===== src/rtl/updown_counter_param.sv =====
// rtl/updown_counter_param.sv - parametrised up/down counter with load, wrap/saturate, tc and roll pulse
// Priority per edge is rst > load > enable; roll is registered and flags the edge that wrapped.
module updown_counter_param #(
  parameter int               WIDTH    = 5,
  parameter logic [WIDTH-1:0] MAX_VAL  = {WIDTH{1'b1}},
  parameter bit               SATURATE = 1'b0
) (
  input  logic             clk,
  input  logic             rst,
  input  logic             load,
  input  logic             enable,
  input  logic             up,
  input  logic [WIDTH-1:0] data,
  output logic [WIDTH-1:0] count,
  output logic             tc,
  output logic             roll
);

  logic [WIDTH-1:0] count_q, count_d;
  logic             roll_q, roll_d;
  logic [WIDTH-1:0] load_val;
  logic             at_max, at_min;

  // A full-range counter can hold any load value, so the clamp only exists for short moduli.
  if (MAX_VAL == {WIDTH{1'b1}}) begin : g_no_clamp
    assign load_val = data;
  end else begin : g_clamp
    assign load_val = (data > MAX_VAL) ? MAX_VAL : data;
  end

  assign at_max = (count_q == MAX_VAL);
  assign at_min = (count_q == '0);

  always_comb begin
    count_d = count_q;
    roll_d  = 1'b0;
    if (load) begin
      count_d = load_val;
    end else if (enable) begin
      if (up) begin
        if (!at_max) begin
          count_d = count_q + WIDTH'(1);
        end else if (!SATURATE) begin
          count_d = '0;
          roll_d  = 1'b1;
        end
      end else begin
        if (!at_min) begin
          count_d = count_q - WIDTH'(1);
        end else if (!SATURATE) begin
          count_d = MAX_VAL;
          roll_d  = 1'b1;
        end
      end
    end
  end

  always_ff @(posedge clk or posedge rst) begin
    if (rst) begin
      count_q <= '0;
      roll_q  <= 1'b0;
    end else begin
      count_q <= count_d;
      roll_q  <= roll_d;
    end
  end

  assign count = count_q;
  assign roll  = roll_q;
  assign tc    = up ? at_max : at_min;

endmodule


===== config.mk =====
export PLATFORM = asap7
export DESIGN_NAME = updown_counter_param
export DESIGN_NICKNAME = d
export VERILOG_FILES = /design/src/rtl/updown_counter_param.sv
export SDC_FILE = /design/constraint.sdc
export NUM_CORES = 1
export LEC_CHECK = 0
export ABC_CLOCK_PERIOD_IN_PS = 220
export BUFFER_PORTS_ARGS = -buffer_cell BUFx3_ASAP7_75t_R
export CAP_MARGIN = 10
export CORE_MARGIN = 1.2
export CORE_UTILIZATION = 32
export CORNER = TC
export DETAILED_ROUTE_END_ITERATION = 12
export GPL_ROUTABILITY_DRIVEN = 0
export PLACE_DENSITY_LB_ADDON = 0.25
export REMOVE_ABC_BUFFERS = 1
export SYNTH_ARGS = -nofsm -noshare
export SYNTH_HDL_FRONTEND = slang
export SYNTH_SLANG_ARGS = --single-unit

===== constraint.sdc =====
# times in ps, capacitances in fF
create_clock -name clk -period 220 [get_ports clk]
set_clock_uncertainty 10 [all_clocks]
set_input_delay 22 -clock clk [delete_from_list [all_inputs] [get_ports clk]]
set_output_delay 22 -clock clk [all_outputs]
set_load 1 [all_outputs]

==> results.txt, run 1 <==
H-Tree Depth: 1
Sink Count: 6
Slew Limit Headroom: 81.8%
Setup crit end kind: primary output
sw frac: 34.0%
r2r setup slk: -0.8 ps
DR iter-0 viols: 0
Max Clk Rate: 4.17 GHz
Lkg Pwr: 8.02 nW
Reg2Reg Launch Point: count[1]$_DFFE_PP0P_
Max-cap violations: 0
CTS tree: built
largest net degree at the start of global routing: 10
type of the worst setup path: reg -> out
Inserted Diodes: 0
crit path time final: 240 ps
Area Growth Syn to Fin: 52.3%
Synth top area share: 32.4%
Critical Path Start: count[3]$_DFFE_PP0P_
M3 Wirelength: 67 um
Post-synth top flop: DFFASRHQNx1
vias after detailed routing: 585
commonest cells after routing, fill and taps aside: 22 x BUFx3, 7 x INVx1, 6 x DFFASRHQNx1, 6 x TIEHIx1
combinational share of power: 45.2%
dpl ws: 6.52 ps
RSZ-0062 raised after global routing: yes
Hold Fails Final Rpt: 0
fin crit share: 109%
switching power total: 0.0378 mW
crit-path leading delay family: flip-flops
RR Endpoint: count[4]$_DFFE_PP0P_
worst path bufs/invs: 2
Synth Warn #: 1
Fillers: 104
measured slew at the worst slew-check pin: 58.3 ps
io pins: 17
hpwl dp: 109 um
multi-input logic area: 4.05 um^2
failing checks: setup timing
wire per inst: 1.21 um
startpoint types: register
syn avg cell area: 0.126 um^2
CTS Buffer Depth: 2
post-route ant nets: 0
number of library cell types mapped by synthesis: 26
total grt overflow: 0
fin nets: 99
share of the yosys chip area belonging to registers: 32.4%
largest cells by area after synthesis: DFFASRHQNx1 32%, AND2x2 6.2%, AOI221x1 5.8%, INVx1 4.4%, INVx2 4.1%
Tot GR Track Use: 4.01%
Clock power frac: 23.1%
Crit-path slowest cell: DFFASRHQNx1
worst vdd ir: 2950 uV
Synth area leader: DFFASRHQNx1
TritonCTS buffer count: 3
R2R depth: 5
I/O Buffers: 16
Cell Area, Synth: 7.03 um^2
Pwr Total: 0.111 mW
core area: 20.1 um^2
Chip Height: 7.09 um
cell-internal power: 0.0735 mW
Levels on crit path: 4
crit path to: tc
Flop pwr share: 31.7%
flops & latches, synth: 6
Hold WS: 0.403 ps
critical path peak fanout: 4
row count: 16
DRT M2 WL: 55 um
Setup-failing EPs final: 3
final WL: 144 um
M4 wire len: 17 um
crit path DAT: 208 ps
Root Driver: BUFx2
Synth Instances: 56
Die X: 7.09 um
outcome: finished with violations
Reg area: 2.27 um^2
PwrDens: 10,400 nW/um^2
First-pass DRT Iterations: 1
vias per inst: 4.92
crit-path cells: INVx2 > AND5x1 > AO21x2 > BUFx3
CP required: 188 ps
asr flop ratio synth: 100%
Worst-path clk slew: 13 ps
most common cell after layout, fill and taps aside: BUFx3
Die Area: 50.2 um^2
first-pass GRT wire length: 247 um
final setup margin: -19.9 ps
Remaining DRCs: 0
delay of the slowest critical-path stage: 77 ps
Hold/Removal Path Class: in -> reg
Final Max Tran Viols: 0
share of cells above drive strength 1: 55.2%
clock latency on the worst-skew pair: 36 ps
vias in the first global route: 588
Initial Util: 35.0%
## worst min-delay path by stage
stage	slack, ps	depth (start not counted)	to	from
2_1_floorplan	4	1	count[0]$_DFFE_PP0P_	rst
4_1_cts	0.04	2	count[3]$_DFFE_PP0P_	load
5_1_grt	0.3	2	count[3]$_DFFE_PP0P_	load
3_5_place_dp	23	2	count[3]$_DFFE_PP0P_	rst
3_3_place_gp	24	2	count[3]$_DFFE_PP0P_	rst
6_report	0.4	3	count[3]$_DFFE_PP0P_	data[3]
## cells in the mapped netlist (all sizes together) (2+ instances only)
cell type  count
AND2           5
AND3           4
AND4           2
AND5           2
AO21           4
AOI221         2
BUF            3
DFFASRHQN      6
INV           12
NOR2           2
OAI21          2
OR3            3
XNOR2          2
## layout make-up
| type | instances | area share [%] |
|---|---|---|
| Inverter | 12 | 5.59 |
| Multi-Input combinational cell | 34 | 37.9 |
| Tap cell | 32 | 8.72 |
| Timing Repair Buffer | 26 | 22.1 |
| Sequential cell | 6 | 21.3 |
| Tie cell | 6 | 2.45 |
| Clock buffer | 3 | 2.04 |
## repair_timing
item                                    4_1_cts  5_1_grt
cloned                                        0        0
gates resized for setup                       4        0
endpoints found under the setup margin        1        4
pin swaps                                     2        3
hold buffers                                  2        0
setup buffers                                 3        2
endpoints found under the hold margin         7        0
## registers in the layout, summed over array words and instances (netlist names)
signal	flops
count	5
roll	1
## worst reg2reg max path, stage by stage, from the launching register on
cell and delay [ps]:
DFFASRHQNx1 77, INVx2 17, BUFx3 22, AND4x1 35, OR4x1 20, AND3x1 24
## layer usage
metal | GRT usage [%] | up-vias | share of wire [%]
M7 | 0 | - | 0
M6 | 0 | 0 | 0
M5 | 1.03 | 0 | 2.1
M4 | 3.75 | 7 | 12
M3 | 7.48 | 33 | 47
M2 | 7.55 | 303 | 38
M1 | - | 242 | -
## through the flow
| step | TNS [ps] | cell area, um^2 | utilization [%] | instances |
|---|---|---|---|---|
| after floorplan | -1.94 | 6.95 | - | 58 |
| after CTS | -22.1 | 10.5 | 52.5 | 117 |
| final | -21.0 | 10.7 | 53.3 | 119 |
| after global routing | -45.7 | 10.7 | 53.3 | 119 |
| after detailed placement | 0 | 9.61 | 47.9 | 109 |
| after global placement | 0 | 9.61 | 47.9 | 109 |
## cells by family (layout without fill, tap and decap cells)
kind of cell | after synthesis | in the layout | synth area share [%]
DFF | 6 | 6 | 32.4
buffers and inverters | 15 | 41 | 12.7
xor gates and xnor gates | 3 | 3 | 7.05
other | 1 | 6 | 0.622
AOI/OAI and AO/OA | 11 | 11 | 19.9
and+or+nand+nor | 20 | 20 | 27.4
## power by group through the flow
stage                     clock network [mW]  logic, mW  registers, mW
after global routing                  0.0274     0.0534         0.0357
after CTS                             0.0257     0.0494         0.0352
after detailed placement                   0     0.0434         0.0353
after global placement                     0     0.0433         0.0352
final                                 0.0257     0.0504         0.0352
after floorplan                            0     0.0240         0.0368
No activity file was read; power rests on OpenSTA's default activity.
==> run 2: changes to the inputs <==
- ABC_AREA: default -> 1
==> run 2 against run 1 <==
Compared with the run above: the run still ends with setup timing unresolved; via count is 2.2% higher; sequential share of layout area fell by 1.9 points; utilization about the same; flip-flop and latch count is the same; final area rose by 9.9%; combinational power grew 27%; final cell count rose by 6.7%; non-clock buffer count grew 6.
==> results.txt, run 2 <==
outcome: finished with violations
failing checks: setup timing
row count: 17 (+1)
Synth area leader: DFFASRHQNx1
critical path peak fanout: 2 (-2)
Root Driver: BUFx2
Die Area: 52.9 um^2 (+5.4%)
share of cells above drive strength 1: 54.8% (-0.33 points)
Chip Height: 7.28 um (+2.7%)
Slew Limit Headroom: 82.3% (+0.55 points)
I/O Buffers: 16 (unchanged)
share of the yosys chip area belonging to registers: 29.9% (-2.5 points)
Worst-path clk slew: 13 ps (about the same)
wire per inst: 1.23 um (+1.5%)
vias after detailed routing: 598 (+2.2%)
Inserted Diodes: 0 (unchanged)
Sink Count: 6 (unchanged)
Die X: 7.28 um (+2.7%)
flops & latches, synth: 6 (unchanged)
Post-synth top cells: 9 x INVx1, 6 x DFFASRHQNx1, 5 x AO21x1
crit path DAT: 215 ps (+7 ps)
Area Growth Syn to Fin: 54.6%
hpwl dp: 122 um (+13%)
Synth top area share: 29.9% (-2.5 points)
total grt overflow: 0 (unchanged)
Final Max Tran Viols: 0 (unchanged)
number of library cell types mapped by synthesis: 20 (-23%)
post-route ant nets: 0 (unchanged)
core area: 22.1 um^2 (+10%)
clock latency on the worst-skew pair: 36 ps (about the same)
count leader, synth: INVx1
switching power total: 0.0459 mW (+21%)
combinational share of power: 51.4% (+6.2 points)
Clock power frac: 20.9% (-2.2 points)
Setup crit end kind: primary output
vias in the first global route: 575 (-2.2%)
Crit-path slowest cell: DFFASRHQNx1
Flop pwr share: 27.7% (-4.0 points)
worst vdd ir: 3470 uV (+18%)
Post-synth top flop: DFFASRHQNx1
Synth Instances: 56 (unchanged)
io pins: 17 (unchanged)
CTS tree: built
first-pass GRT wire length: 254 um (+2.8%)
fin crit share: 112% (+3.1 points)
PwrDens: 10,600 nW/um^2 (+1.5%)
startpoint types: register
DR iter-0 viols: 7 (+7)
fin nets: 105 (+6.1%)
Initial Util: 34.5% (-0.53 points)
Design Area, Final: 11.8 um^2 (+9.9%)
measured slew at the worst slew-check pin: 56.5 ps (-1.75 ps)
largest net degree at the start of global routing: 8 (-2)
vias per inst: 4.71 (-4.2%)
largest cells by area after synthesis: DFFASRHQNx1 30%, XOR2x2 6.3%, AO21x1 5.7%, AOI22x1 5.7%, NOR2x2 5.7%
Cell Area, Synth: 7.61 um^2 (+8.3%)
delay of the slowest critical-path stage: 72 ps (-5 ps)
CTS Buffer Depth: 2 (unchanged)
Hold/Removal Path Class: in -> async
type of the worst setup path: reg -> out
asr flop ratio synth: 100% (unchanged)
TritonCTS buffer count: 3 (unchanged)
H-Tree Depth: 1 (unchanged)
dpl ws: -3.08 ps (-9.60 ps)
Lkg Pwr: 9.10 nW (+13%)
crit-path most repeated cell: NAND2x2
Max-cap violations: 0 (unchanged)
Synth Warn #: 1 (unchanged)
commonest cells after routing, fill and taps aside: 24 x BUFx3, 9 x INVx1, 7 x BUFx2
Remaining DRCs: 0 (unchanged)
Setup-failing EPs final: 4 (+1)
CP required: 188 ps (about the same)
final setup margin: -26.7 ps (-6.79 ps)
Post-Place Cell Area: 10.4 um^2 (+7.9%)
RSZ-0062 raised after global routing: yes
cell-internal power: 0.0784 mW (+6.6%)
final WL: 156 um (+8.3%)
sw frac: 36.9% (+3.0 points)
syn avg cell area: 0.136 um^2 (+8.3%)
Hold Fails Final Rpt: 0 (unchanged)
max FFs per register: 5 (unchanged)
crit path time final: 247 ps (+6.79 ps)
final core utilization: 53.3% (about the same)
most common cell after layout, fill and taps aside: BUFx3
Max Clk Rate: 4.05 GHz (-2.8%)
crit-path cells: BUFx6f > NAND2x2 > NOR2x2 > NAND2x2 > AOI21x1 > BUFx3
Tot GR Track Use: 3.98% (-0.033 points)
First-pass DRT Iterations: 2 (+1)
-- run 2: through the flow --
step	hold WS [ps]	setup TNS, ps	total power [mW]	std cells
after floorplan	3.55	0	0.0680	58
after global placement	23.1	0	0.0881	114
after detailed placement	22.9	-5.58	0.0883	114
after CTS	0.226	-65.5	0.121	125
after global routing	0.562	-115	0.130	127
final	0.945	-80.0	0.124	127
-- run 2: worst max-delay path: cells and delay by family, from the launching register on --
| family | cells | cell delay, ps |
|---|---|---|
| simple gates | 3 | 44 |
| buf+inv | 2 | 50 |
| flops | 1 | 72 |
| compound gates | 1 | 12 |
-- run 2: final timing paths --
path / slack, ps / cells after the start / end / start
max: -27 / 6 / tc / count[1]$_DFFE_PP0P_
min: 0.9 / 3 / count[4]$_DFFE_PP0P_ / rst
max reg2reg: -22 / 7 / count[2]$_DFFE_PP0P_ / count[1]$_DFFE_PP0P_
min reg2reg: 76 / 3 / count[4]$_DFFE_PP0P_ / count[4]$_DFFE_PP0P_
max in group asynchronous: 185 / 3 / count[1]$_DFFE_PP0P_ / rst
min in group clk: 4 / 3 / count[3]$_DFFE_PP0P_ / load
-- run 2: repair_timing --
item,in CTS,in global routing
pin swaps,2,8
setup buffers,4,4
hold buffers,4,0
gates resized for setup,1,7
endpoints found under the hold margin,9,0
endpoints found under the setup margin,1,7
gates cloned,0,0
-- run 2: metal layers --
metal  track usage [%]  wire [um]  vias to the layer above
M7                   0          0                        -
M4                1.87         18                        8
M5                2.08          8                        0
M6                   0          0                        0
M2                9.14         61                      311
M3                6.67         67                       36
M1                   -          -                      243
-- run 2: cell families (layout without fill, tap and decap cells) --
logic type / after synthesis / in the layout / share of synthesized area (%)
compound gates: 16 / 16 / 24.1
simple gates: 16 / 16 / 27.4
buf+inv: 14 / 46 / 11.7
flops: 6 / 6 / 29.9
xor+xnor: 3 / 3 / 6.32
other cells: 1 / 6 / 0.575
-- run 2: area by class of cell --
cell class | instances | area (um^2)
fill | 115 | 10.3
tap | 34 | 0.991
multi-input combinational | 35 | 4.52
inverter | 11 | 0.525
sequential | 6 | 2.27
clock buffer | 3 | 0.219
timing repair buffer | 32 | 2.97
tie | 6 | 0.262
-- run 2: power by group through the flow --
| stage | Sequential, mW | Combinational, mW | Clock, mW |
|---|---|---|---|
| floorplan | 0.0360 | 0.0320 | 0 |
| finish | 0.0344 | 0.0638 | 0.0260 |
| global route | 0.0348 | 0.0670 | 0.0279 |
| CTS | 0.0345 | 0.0600 | 0.0260 |
| detailed placement | 0.0354 | 0.0529 | 0 |
| global placement | 0.0353 | 0.0528 | 0 |
==> run 3: changes to the inputs <==
- CELL_PAD_IN_SITES_DETAIL_PLACEMENT: default -> 0
- CELL_PAD_IN_SITES_GLOBAL_PLACEMENT: default -> 1
- MAX_ROUTING_LAYER: default -> M5
==> run 3 against run 2 <==
Compared with the run above: the run still ends with setup timing unresolved; non-clock buffer count shrank 1; worst hold slack better by 5.5 ps; sequential power is essentially flat; final area is 3.0% lower; critical path depth is 1 lower; final cell count decreased by 0.79%.
==> results.txt, run 3 (synthesis gave the netlist of run 2 again) <==
wire per inst: 1.12 um (-8.9%)
outcome: finished with violations
vias in the first global route: 621 (+8.0%)
Max Clk Rate: 4.14 GHz (+2.2%)
core area: 22.1 um^2 (unchanged)
Remaining DRCs: 0 (unchanged)
final core utilization: 51.8% (-1.6 points)
final setup margin: -21.3 ps (+5.42 ps)
worst vdd ir: 3390 uV (-2.4%)
Slew Limit Headroom: 81.6% (-0.72 points)
Sink Count: 6 (unchanged)
Die X: 7.28 um (unchanged)
CP required: 188 ps (about the same)
CTS Buffer Depth: 2 (unchanged)
crit-path cells: NOR2x2 > NAND3x2 > AND2x4 > AOI21x1 > BUFx3
max FFs per register: 5 (unchanged)
final WL: 141 um (-9.6%)
sw frac: 36.7% (-0.28 points)
Crit-path slowest cell: DFFASRHQNx1
First-pass DRT Iterations: 1 (-1)
delay of the slowest critical-path stage: 79 ps (+7 ps)
type of the worst setup path: reg -> out
H-Tree Depth: 1 (unchanged)
Root Driver: BUFx2
crit-path leading delay family: flip-flops
worst path bufs/invs: 1 (-1)
I/O Buffers: 16 (unchanged)
measured slew at the worst slew-check pin: 58.8 ps (+2.31 ps)
clock latency on the worst-skew pair: 36 ps (about the same)
M4 wire len: 10 um (-44%)
Final Max Tran Viols: 0 (unchanged)
Fillers: 134 (+17%)
crit path time final: 241 ps (-5.42 ps)
share of cells above drive strength 1: 53.3% (-1.6 points)
most common cell after layout, fill and taps aside: BUFx3
Inserted Diodes: 0 (unchanged)
io pins: 17 (unchanged)
switching power total: 0.0432 mW (-6.0%)
Die Area: 52.9 um^2 (unchanged)
Initial Util: 34.5% (unchanged)
Clock power frac: 21.2% (+0.3 points)
Worst-path clk slew: 12 ps (about the same)
vias per inst: 4.71 (about the same)
M3 Wirelength: 70 um (+4.5%)
largest net degree at the start of global routing: 8 (unchanged)
row count: 17 (unchanged)
CTS tree: built
first-pass GRT wire length: 243 um (-4.3%)
vias after detailed routing: 593 (-0.84%)
combinational share of power: 49.5% (-1.9 points)
Setup-failing EPs final: 4 (unchanged)
hpwl dp: 119 um (-2.7%)
total grt overflow: 0 (unchanged)
DR iter-0 viols: 0 (-7)
post-route ant nets: 0 (unchanged)
commonest cells after routing, fill and taps aside: 25 x BUFx3, 9 x INVx1, 8 x BUFx2
Lkg Pwr: 8.51 nW (-6.4%)
Setup crit end kind: primary output
Total Neg Setup Slack: -63.7 ps (+16.3 ps)
Max-cap violations: 0 (unchanged)
Hold/Removal Path Class: in -> reg
TritonCTS buffer count: 3 (unchanged)
Tot GR Track Use: 5.00% (+1.0 points)
fin nets: 104 (-0.95%)
critical path peak fanout: 3 (+1)
cell-internal power: 0.0745 mW (-4.9%)
crit path DAT: 209 ps (-5 ps)
RSZ-0062 raised after global routing: yes
startpoint types: register
fin crit share: 110% (-2.5 points)
Chip Height: 7.28 um (unchanged)
DRT M2 WL: 53 um (-13%)
Area Growth Syn to Fin: 50.0%
Hold Fails Final Rpt: 0 (unchanged)
failing checks: setup timing
Flop pwr share: 29.4% (+1.7 points)
PwrDens: 10,300 nW/um^2 (-2.4%)
run 3: cell types whose count changed in the layout (fill, tap and decap cells not counted), sizes merged:
cell / delta
BUF: -1
run 3: final timing paths:
kind	endpoint	start	slack (ps)	cells past startpoint
max	tc	count[0]$_DFFE_PP0P_	-21	5
min	count[2]$_DFFE_PP0P_	load	6	3
max reg2reg	count[3]$_DFFE_PP0P_	count[0]$_DFFE_PP0P_	-17	8
min reg2reg	count[4]$_DFFE_PP0P_	count[4]$_DFFE_PP0P_	79	3
max in group asynchronous	count[2]$_DFFE_PP0P_	rst	168	4
min in group asynchronous	count[0]$_DFFE_PP0P_	rst	18	4
run 3: worst register-to-register path, stage delays in order, from the launching register on:
cell and delay [ps]:
DFFASRHQNx1 79, NOR2x2 25, BUFx3 23, BUFx6f 17
BUFx3 17, NAND3x1 9, AOI21x1 14, OAI21x1 12
NAND2x1 13
run 3: layout make-up:
type / instances / area (um^2) / share of cell area (%)
inverters: 11 / 0.510 / 4.47
tie cells: 6 / 0.262 / 2.30
multi-input cells: 35 / 4.46 / 39.1
repair buffers: 31 / 2.70 / 23.6
well taps: 34 / 0.991 / 8.68
clock buffers: 3 / 0.219 / 1.92
flip-flops and latches: 6 / 2.27 / 19.9
run 3: what timing repair did:
action,in CTS,in global routing
endpoints found under the setup margin,1,6
gates resized for setup,0,2
hold endpoints to repair,9,3
hold buffers,4,1
pin swaps,4,3
setup buffers,4,1
run 3: power by group through the flow:
stage / Sequential, mW / Clock (mW) / Combinational [mW]
6_report: 0.0346 / 0.0249 / 0.0582
5_1_grt: 0.0350 / 0.0275 / 0.0616
4_1_cts: 0.0347 / 0.0249 / 0.0562
3_5_place_dp: 0.0351 / 0 / 0.0520
3_3_place_gp: 0.0350 / 0 / 0.0521
2_1_floorplan: 0.0360 / 0 / 0.0320
run 3: metrics by stage:
step | cell area [um^2] | setup slack (ps) | power (mW) | hold WS [ps] | cells
after global placement | 10.3 | -1.34 | 0.0871 | 23.1 | 113
after detailed placement | 10.3 | -3.45 | 0.0872 | 23.1 | 113
after floorplan | 7.45 | 1.14 | 0.0680 | 3.55 | 58
after CTS | 11.1 | -21.6 | 0.116 | 1.79 | 124
final | 11.4 | -21.3 | 0.118 | 6.47 | 126
after global routing | 11.4 | -29.7 | 0.124 | 6.92 | 126
run 3: layer usage:
| layer | track usage, % | vias up | part of all wire, % |
|---|---|---|---|
| M1 | - | 242 | - |
| M5 | 1.42 | 0 | 4.3 |
| M7 | - | - | 0 |
| M2 | 7.05 | 315 | 38 |
| M4 | 2.60 | 10 | 7.1 |
| M6 | - | 0 | 0 |
| M3 | 7.73 | 26 | 50 |
